**config.mk**
```make
export PLATFORM = asap7
export DESIGN_NAME = iterative_alu_flat
export DESIGN_NICKNAME = d
export VERILOG_FILES = /design/src/rtl/iterative_alu_if.sv /design/src/rtl/iterative_alu.sv /design/src/flat_wrapper.sv
export SDC_FILE = /design/constraint.sdc
export NUM_CORES = 2
export LEC_CHECK = 0
export ABC_AREA = 1
export BUFFER_PORTS_ARGS = -buffer_cell BUFx3_ASAP7_75t_R
export CAP_MARGIN = 20
export CORE_ASPECT_RATIO = 0.9
export CORE_MARGIN = 1
export CORE_UTILIZATION = 50
export CORNER = TC
export CTS_CLUSTER_DIAMETER = 25
export DETAILED_ROUTE_END_ITERATION = 12
export GPL_TIMING_DRIVEN = 0
export PLACE_DENSITY = 0.7
export REMOVE_ABC_BUFFERS = 1
export SYNTH_ARGS = -nofsm -noshare
export SYNTH_HDL_FRONTEND = slang
export SYNTH_SLANG_ARGS = --single-unit
```
**constraint.sdc**
```tcl
# times in ps, capacitances in fF
create_clock -name clk -period 660 [get_ports clk]
set_clock_uncertainty 5 [all_clocks]
set_input_delay 132 -clock clk [delete_from_list [all_inputs] [get_ports clk]]
set_output_delay 132 -clock clk [all_outputs]
set_load 1 [all_outputs]
```
**src/rtl/iterative_alu_if.sv**
```systemverilog
// rtl/iterative_alu_if.sv - request/result bundle between the EX stage and the iterative ALU
interface iterative_alu_if #(
    parameter int WIDTH = 64
);
    logic             start;
    logic [2:0]       select_bits;
    logic [WIDTH-1:0] A;
    logic [WIDTH-1:0] B;
    logic [WIDTH-1:0] out;
    logic [WIDTH-1:0] rem;
    logic             busy;
    logic             done;
    logic             zero;
    logic             negative;
    logic             carryOut;
    logic             overflow;

    modport master (
        output start, select_bits, A, B,
        input  out, rem, busy, done, zero, negative, carryOut, overflow
    );

    modport slave (
        input  start, select_bits, A, B,
        output out, rem, busy, done, zero, negative, carryOut, overflow
    );
endinterface

```
**src/rtl/iterative_alu.sv**
```systemverilog
// rtl/iterative_alu.sv - registered ALU with single-cycle logic/add/sub and iterative MUL/UDIV
module iterative_alu #(
    parameter int WIDTH = 64
) (
    input logic            clk,
    input logic            reset,
    iterative_alu_if.slave bus
);
    localparam int CW = $clog2(WIDTH);

    localparam logic [2:0] OP_PASS_B = 3'b000;
    localparam logic [2:0] OP_MUL    = 3'b001;
    localparam logic [2:0] OP_ADD    = 3'b010;
    localparam logic [2:0] OP_SUB    = 3'b011;
    localparam logic [2:0] OP_AND    = 3'b100;
    localparam logic [2:0] OP_OR     = 3'b101;
    localparam logic [2:0] OP_XOR    = 3'b110;
    localparam logic [2:0] OP_UDIV   = 3'b111;

    typedef enum logic [1:0] {IDLE, RUN, DONE} state_t;

    state_t           state_q, state_d;
    logic [CW-1:0]    cnt_q;
    logic [2:0]       op_q;
    logic [WIDTH-1:0] b_q;
    logic [WIDTH-1:0] hi_q;   // MUL: upper product half; UDIV: partial remainder
    logic [WIDTH-1:0] lo_q;   // MUL: shifting multiplier/low product; UDIV: dividend/quotient

    logic             accept;
    logic             iter_op;
    logic             last_step;
    logic             busy_c, done_c;

    logic [WIDTH-1:0] out_q, rem_q;
    logic             zero_q, neg_q, carry_q, ovf_q;

    // Input side: an op is taken whenever the unit is not mid-iteration.
    assign accept    = bus.start && (state_q != RUN);
    assign iter_op   = (bus.select_bits == OP_MUL) ||
                       ((bus.select_bits == OP_UDIV) && (bus.B != '0));
    assign last_step = (cnt_q == CW'(WIDTH - 1));

    // State register
    always_ff @(posedge clk) begin
        if (reset) state_q <= IDLE;
        else       state_q <= state_d;
    end

    // Next-state: IDLE and DONE both accept; RUN counts WIDTH steps then reports
    always_comb begin
        state_d = state_q;
        case (state_q)
            IDLE, DONE: begin
                if (bus.start) state_d = iter_op ? RUN : DONE;
                else           state_d = IDLE;
            end
            RUN:     if (last_step) state_d = DONE;
            default: state_d = IDLE;
        endcase
    end

    // FSM outputs
    always_comb begin
        busy_c = (state_q == RUN);
        done_c = (state_q == DONE);
    end

    // One shift-add multiply step: conditionally add B to the upper half, shift right
    logic [WIDTH:0]   mul_sum;
    logic [WIDTH-1:0] mul_hi, mul_lo;
    always_comb begin
        mul_sum = {1'b0, hi_q} + (lo_q[0] ? {1'b0, b_q} : '0);
        mul_hi  = mul_sum[WIDTH:1];
        mul_lo  = {mul_sum[0], lo_q[WIDTH-1:1]};
    end

    // One restoring-divide step: shift in the next dividend bit, subtract if it fits
    logic [WIDTH:0]   div_shift, div_diff;
    logic             div_ge;
    logic [WIDTH-1:0] div_hi, div_lo;
    always_comb begin
        div_shift = {hi_q, lo_q[WIDTH-1]};
        div_diff  = div_shift - {1'b0, b_q};
        div_ge    = ~div_diff[WIDTH];
        div_hi    = div_ge ? div_diff[WIDTH-1:0] : div_shift[WIDTH-1:0];
        div_lo    = {lo_q[WIDTH-2:0], div_ge};
    end

    // Shared adder for ADD/SUB; SUB feeds ~B with carry-in 1
    logic             is_sub;
    logic [WIDTH-1:0] addend;
    logic [WIDTH:0]   sum;
    logic             msb_cin;
    always_comb begin
        is_sub  = (bus.select_bits == OP_SUB);
        addend  = is_sub ? ~bus.B : bus.B;
        sum     = {1'b0, bus.A} + {1'b0, addend} + {{WIDTH{1'b0}}, is_sub};
        msb_cin = bus.A[WIDTH-1] ^ addend[WIDTH-1] ^ sum[WIDTH-1];
    end

    // Result that will be captured on the edge entering DONE
    logic [WIDTH-1:0] fin_out, fin_rem;
    logic             fin_c, fin_v;
    always_comb begin
        fin_out = '0;
        fin_rem = '0;
        fin_c   = 1'b0;
        fin_v   = 1'b0;
        if (state_q == RUN) begin
            if (op_q == OP_UDIV) begin
                fin_out = div_lo;
                fin_rem = div_hi;
            end else begin
                fin_out = mul_lo;
                fin_v   = |mul_hi;
            end
        end else begin
            case (bus.select_bits)
                OP_PASS_B: fin_out = bus.B;
                OP_ADD, OP_SUB: begin
                    fin_out = sum[WIDTH-1:0];
                    fin_c   = sum[WIDTH];
                    fin_v   = msb_cin ^ sum[WIDTH];
                end
                OP_AND:    fin_out = bus.A & bus.B;
                OP_OR:     fin_out = bus.A | bus.B;
                OP_XOR:    fin_out = bus.A ^ bus.B;
                // Only reached with B == 0; a non-zero divisor goes to RUN instead
                OP_UDIV: begin
                    fin_out = '1;
                    fin_rem = bus.A;
                    fin_v   = 1'b1;
                end
                default: fin_out = '0;
            endcase
        end
    end

    // Operand capture, iteration registers and result registers
    always_ff @(posedge clk) begin
        if (reset) begin
            cnt_q   <= '0;
            op_q    <= OP_PASS_B;
            b_q     <= '0;
            hi_q    <= '0;
            lo_q    <= '0;
            out_q   <= '0;
            rem_q   <= '0;
            zero_q  <= 1'b0;
            neg_q   <= 1'b0;
            carry_q <= 1'b0;
            ovf_q   <= 1'b0;
        end else begin
            if (accept) begin
                op_q  <= bus.select_bits;
                b_q   <= bus.B;
                cnt_q <= '0;
                hi_q  <= '0;
                lo_q  <= bus.A;
            end else if (state_q == RUN) begin
                cnt_q <= cnt_q + CW'(1);
                hi_q  <= (op_q == OP_UDIV) ? div_hi : mul_hi;
                lo_q  <= (op_q == OP_UDIV) ? div_lo : mul_lo;
            end
            if (state_d == DONE) begin
                out_q   <= fin_out;
                rem_q   <= fin_rem;
                zero_q  <= (fin_out == '0);
                neg_q   <= fin_out[WIDTH-1];
                carry_q <= fin_c;
                ovf_q   <= fin_v;
            end
        end
    end

    assign bus.busy     = busy_c;
    assign bus.done     = done_c;
    assign bus.out      = out_q;
    assign bus.rem      = rem_q;
    assign bus.zero     = zero_q;
    assign bus.negative = neg_q;
    assign bus.carryOut = carry_q;
    assign bus.overflow = ovf_q;
endmodule

```
**src/flat_wrapper.sv**
```systemverilog
// flat-port wrapper written by rule: the top's interface ports become plain ports
module iterative_alu_flat 
#(
    parameter int WIDTH = 64
)
  (clk, reset, bus_start, bus_select_bits, bus_A, bus_B, bus_out, bus_rem, bus_busy, bus_done, bus_zero, bus_negative, bus_carryOut, bus_overflow);
  iterative_alu_if #(.WIDTH(WIDTH)) bus_i ();
  input logic clk;
  input logic reset;
  input wire logic [$bits(bus_i.start)-1:0] bus_start;
  input wire logic [$bits(bus_i.select_bits)-1:0] bus_select_bits;
  input wire logic [$bits(bus_i.A)-1:0] bus_A;
  input wire logic [$bits(bus_i.B)-1:0] bus_B;
  output wire logic [$bits(bus_i.out)-1:0] bus_out;
  output wire logic [$bits(bus_i.rem)-1:0] bus_rem;
  output wire logic [$bits(bus_i.busy)-1:0] bus_busy;
  output wire logic [$bits(bus_i.done)-1:0] bus_done;
  output wire logic [$bits(bus_i.zero)-1:0] bus_zero;
  output wire logic [$bits(bus_i.negative)-1:0] bus_negative;
  output wire logic [$bits(bus_i.carryOut)-1:0] bus_carryOut;
  output wire logic [$bits(bus_i.overflow)-1:0] bus_overflow;
  assign bus_i.start = bus_start;
  assign bus_i.select_bits = bus_select_bits;
  assign bus_i.A = bus_A;
  assign bus_i.B = bus_B;
  assign bus_out = bus_i.out;
  assign bus_rem = bus_i.rem;
  assign bus_busy = bus_i.busy;
  assign bus_done = bus_i.done;
  assign bus_zero = bus_i.zero;
  assign bus_negative = bus_i.negative;
  assign bus_carryOut = bus_i.carryOut;
  assign bus_overflow = bus_i.overflow;
  iterative_alu #(.WIDTH(WIDTH)) u_core (.clk(clk), .reset(reset), .bus(bus_i));
endmodule
```
==> results by group <==
Critical path
  – Critical Path End Type: flip-flop
  – Worst r2r src: u_core.lo_q[63]$_SDFFE_PP0P_
  – Setup slack, reg-to-reg: 17 ps
  – Critical setup path kind: input pin to flip-flop
  – Arr. time, crit path: 740 ps
  – CP startpoint: bus_select_bits[2]
  – CP required: 741 ps
  – Crit path max fanout: 28
  – Crit start category: input pin
  – Path depth of the worst reg2reg path: 21
  – Reg2reg end: u_core.bus.rem[46]$_SDFFE_PP0P_

Routing
  – DR WL M4: 2.51 mm
  – Wire length per cell: 3.00 um
  – Vias: 49,900
  – Final wirelength: around 18 mm
  – Initial DRC Count: ~750
  – Number of vias per cell: roughly 8.4
  – First-pass DRT Iterations: 4
  – M3 wire len: a little over 8 mm
  – DRC: 0
  – Post-route ant nets: 0
  – Wl on M2: 6.47 mm

Power and ir drop
  – Sw power: 0.000811 W
  – Lkg Pwr: approximately 590 nW
  – Sw Share: 38.7%
  – Peak supply drop: around 2.1 mV
  – Sequential power share: 32.3%
  – Internal: around 0.0013 W
  – Clk pwr share: a little under a quarter
  – Logic pwr share: about 45%
  – Pwr Density: 3300 nW/um^2

Floorplan
  – Core area: 1180 sq um
  – Die footprint: 1330 sq um
  – Starting Density: 50.6%
  – Die height: 34.7 um
  – Std cell rows: 120
  – IO Count: approximately 270
  – Chip width: 38.4 um

Timing
  – Measured slew at the worst slew-check pin: 311 ps
  – Max_slew headroom: 2.91%
  – Slew Limit Fails: 0
  – Fin crit period: 659 ps
  – Final hold viol count: 0
  – Peak Freq: 1520 MHz
  – Final worst-path cycle share: 99.8%
  – Unrepaired setup endpoints after global routing: false
  – # setup viols final: 0
  – Final hold slack: about 50 ps

CTS
  – CTS tree: done
  – Worst-skew pair later-pin latency: 99 ps
  – Hold Buf Count CTS: 0
  – # clock sinks: 334
  – Root Driver: BUFx8
  – Clock Pin Slew Worst Setup and Hold Paths: 16 ps
  – H-tree Lvls: 1
  – Clock Tree Buf Depth: 3
  – Number of buffers created by CTS: 21

Synth
  – Syn Inst Count: 5,548
  – Yosys top cell area share: 16.4%
  – FF+latch count, synth: 334
  – Register area share after synthesis: 16.4%
  – Yosys warning count: 1
  – Syn Area/Cell: 0.107 sq um
  – Mapped Area: 595 sq um
  – Synth top area cells: DFFHQNx1 16%, AOI21x1 8.9%, AO21x1 8.6%, NOR2x1 6.9%, OA21x2 6.8%
  – Count of cell types in the netlist: 39
  – Async set-reset flop share out of synthesis: 0%
  – Largest area contributor in the netlist: DFFHQNx1
  – Primary FF master, synth: DFFHQNx1

Placed design
  – Post-DP HPWL: about 15 mm
  – IO buf count: between 200 and 300
  – Placed insts: between 5,000 and 6,000
  – Placer Congestion: 0.680

Global routing
  – Gr usage total: 15.5%
  – Largest net degree at the start of global routing: 79
  – First-pass GRT wire length: 25.6 mm
  – Total gr overflow: 0
  – Vias in the first global route: between 40,000 and 50,000

Layout
  – Layout area overhead: 6.73%
  – Non-Filler Instances: 5,970
  – Multi-input gate area: 440 sq um
  – Fill count: 6,573
  – Nets@finish: 5,792
  – Register area: 97.4 sq um
  – Share of layout cells above drive strength 1: 29.3%
  – Diode count: 0

Worst hold path
  – Hold Path End: u_core.op_q[2]$_SDFFE_PP0P_
  – Cell count of the worst hold path: 1
  – Hold WC Path Type: flip-flop to flip-flop
  – HP Start: u_core.op_q[2]$_SDFFE_PP0P_

Run
  – Max-cap violations: 0

Run status
  – Status: complete, no violations
timing repair:
item | CTS | global route
endpoints found under the setup margin | 75 | 39
pin swaps | 2 | 3
gates resized for setup | 8 | 9
setup buffers | 3 | 4
sequential cells by signal, summed over array words and instances, names as in the netlist, 2 cells and up:
| name | flops |
|---|---|
| u_core.b_q | 64 |
| u_core.bus.rem | 64 |
| u_core.hi_q | 64 |
| u_core.lo_q | 64 |
| u_core.bus.out | 63 |
| u_core.cnt_q | 6 |
| u_core.op_q | 3 |
| u_core.state_q | 2 |
layout make-up:
| class | count | area share [%] |
|---|---|---|
| repair buffers | 342 | 6.75 |
| well taps | 301 | 1.38 |
| flip-flops and latches | 334 | 15.3 |
| clock buffers | 31 | 1.22 |
| multi-input cells | 4109 | 69.2 |
| inverters | 847 | 5.92 |
| clock inverters | 6 | 0.156 |
worst max path at each step:
stage / endpoint / cells past startpoint
CTS: u_core.bus.zero$_SDFFE_PP0P_ / 23
finish: u_core.bus.zero$_SDFFE_PP0P_ / 22
global route: u_core.bus.zero$_SDFFE_PP0P_ / 24
floorplan: u_core.bus.overflow$_SDFFE_PP0P_ / 8
global placement: u_core.bus.overflow$_SDFFE_PP0P_ / 8
detailed placement: u_core.bus.zero$_SDFFE_PP0P_ / 24
worst max-delay path: stages:
cell	delay, ps
BUFx6f	30
NOR2x2	29
BUFx16f	30
BUFx16f	35
XOR2x2	46
XOR2x2	45
NOR2x2	18
NAND2x1	28
NOR2x1	17
NAND2x1	25
NAND2x2	23
NAND2x2	24
NAND2x2	20
AND2x2	26
OAI21x1	18
AOI21x1	17
NAND2x1	21
NOR2x1	17
NAND3x1	28
NOR3x1	22
NAND2x1	17
AOI21x1	11
per-stage QoR:
stage,cell area (sq um),power [W],TNS (ps),utilization (%),worst slack [ps]
2_1_floorplan,574,0.00141,-186880,-,-840
3_3_place_gp,606,0.00162,-369682,51.5,-1452
3_5_place_dp,625,0.00162,-9038,53.2,-184
4_1_cts,634,0.00209,0,53.9,0.691
5_1_grt,635,0.00215,0,54.0,3.96
6_report,635,0.00210,0,54.0,1.01
cells in the mapped netlist, types with 31 or more instances:
master,number
AND2x2,407
AND3x1,94
AO21x1,588
AO22x1,151
AOI21x1,455
AOI221x1,54
AOI22x1,36
BUFx2,236
DFFHQNx1,334
INVx1,839
NAND2x1,447
NAND2x2,34
NAND3x1,35
NOR2x1,472
OA211x2,42
OA21x2,395
OA22x2,31
OAI21x1,344
OR3x1,100
XNOR2x2,109
XOR2x2,200
metal layers:
layer	global-route usage [%]	vias to the layer above	share of wire (%)
M1	-	18600	-
M2	37.7	27200	36
M3	30.8	3744	46
M4	3.67	378	14
M5	3.36	6	3.5
M6	0	2	0.039
M7	0	-	0.028
cell families after synthesis:
logic type,count (synthesis),share of synthesized area [%]
DFF,334,16.4
buffers and inverters,1105,9.79
and+or+nand+nor,1678,26.1
adders and majority gates,4,0.125
AOI/OAI and AO/OA,2110,39.1
xor gates and xnor gates,317,8.57
power by group through the flow:
| stage | Combinational (W) | Sequential (W) | Clock (W) |
|---|---|---|---|
| floorplan | 0.000722 | 0.000692 | 0 |
| detailed placement | 0.000923 | 0.000698 | 0 |
| CTS | 0.000926 | 0.000679 | 0.000482 |
| finish | 0.000937 | 0.000678 | 0.000481 |
| global placement | 0.000922 | 0.000699 | 0 |
| global route | 0.000969 | 0.000678 | 0.000500 |
cells in the final DEF, fill, tap and decap left out, types with 5 or more instances in the layout:
| cell | synthesis | routed |
|---|---|---|
| OA211x2 | 42 | 42 |
| BUFx2 | 236 | 5 |
| OR4x1 | 17 | 17 |
| AND3x1 | 94 | 94 |
| INVx1 | 839 | 823 |
| OR2x2 | 10 | 10 |
| INVx2 | 8 | 16 |
| BUFx3 | 3 | 273 |
| AO22x1 | 151 | 151 |
| DFFHQNx1 | 334 | 333 |
| XOR2x2 | 200 | 200 |
| AOI22x1 | 36 | 36 |
| NOR2x1 | 472 | 469 |
| OR3x1 | 100 | 100 |
| BUFx6f | 8 | 8 |
| OA22x2 | 31 | 31 |
| AND4x1 | 11 | 11 |
| BUFx10 | 0 | 21 |
| BUFx16f | 0 | 45 |
| NOR2x2 | 22 | 25 |
| NAND3x1 | 35 | 35 |
| NOR3x1 | 28 | 28 |
| BUFx24 | 0 | 9 |
| AOI21x1 | 455 | 455 |
| NAND2x2 | 34 | 35 |
| INVx3 | 0 | 6 |
| OAI21x1 | 344 | 344 |
| AO21x1 | 588 | 587 |
| OA21x2 | 395 | 395 |
| AO221x1 | 12 | 12 |
| AOI221x1 | 54 | 54 |
| XNOR2x2 | 109 | 109 |
| AND2x2 | 407 | 406 |
| NAND2x1 | 447 | 446 |
(Power assumes the default switching activity.)
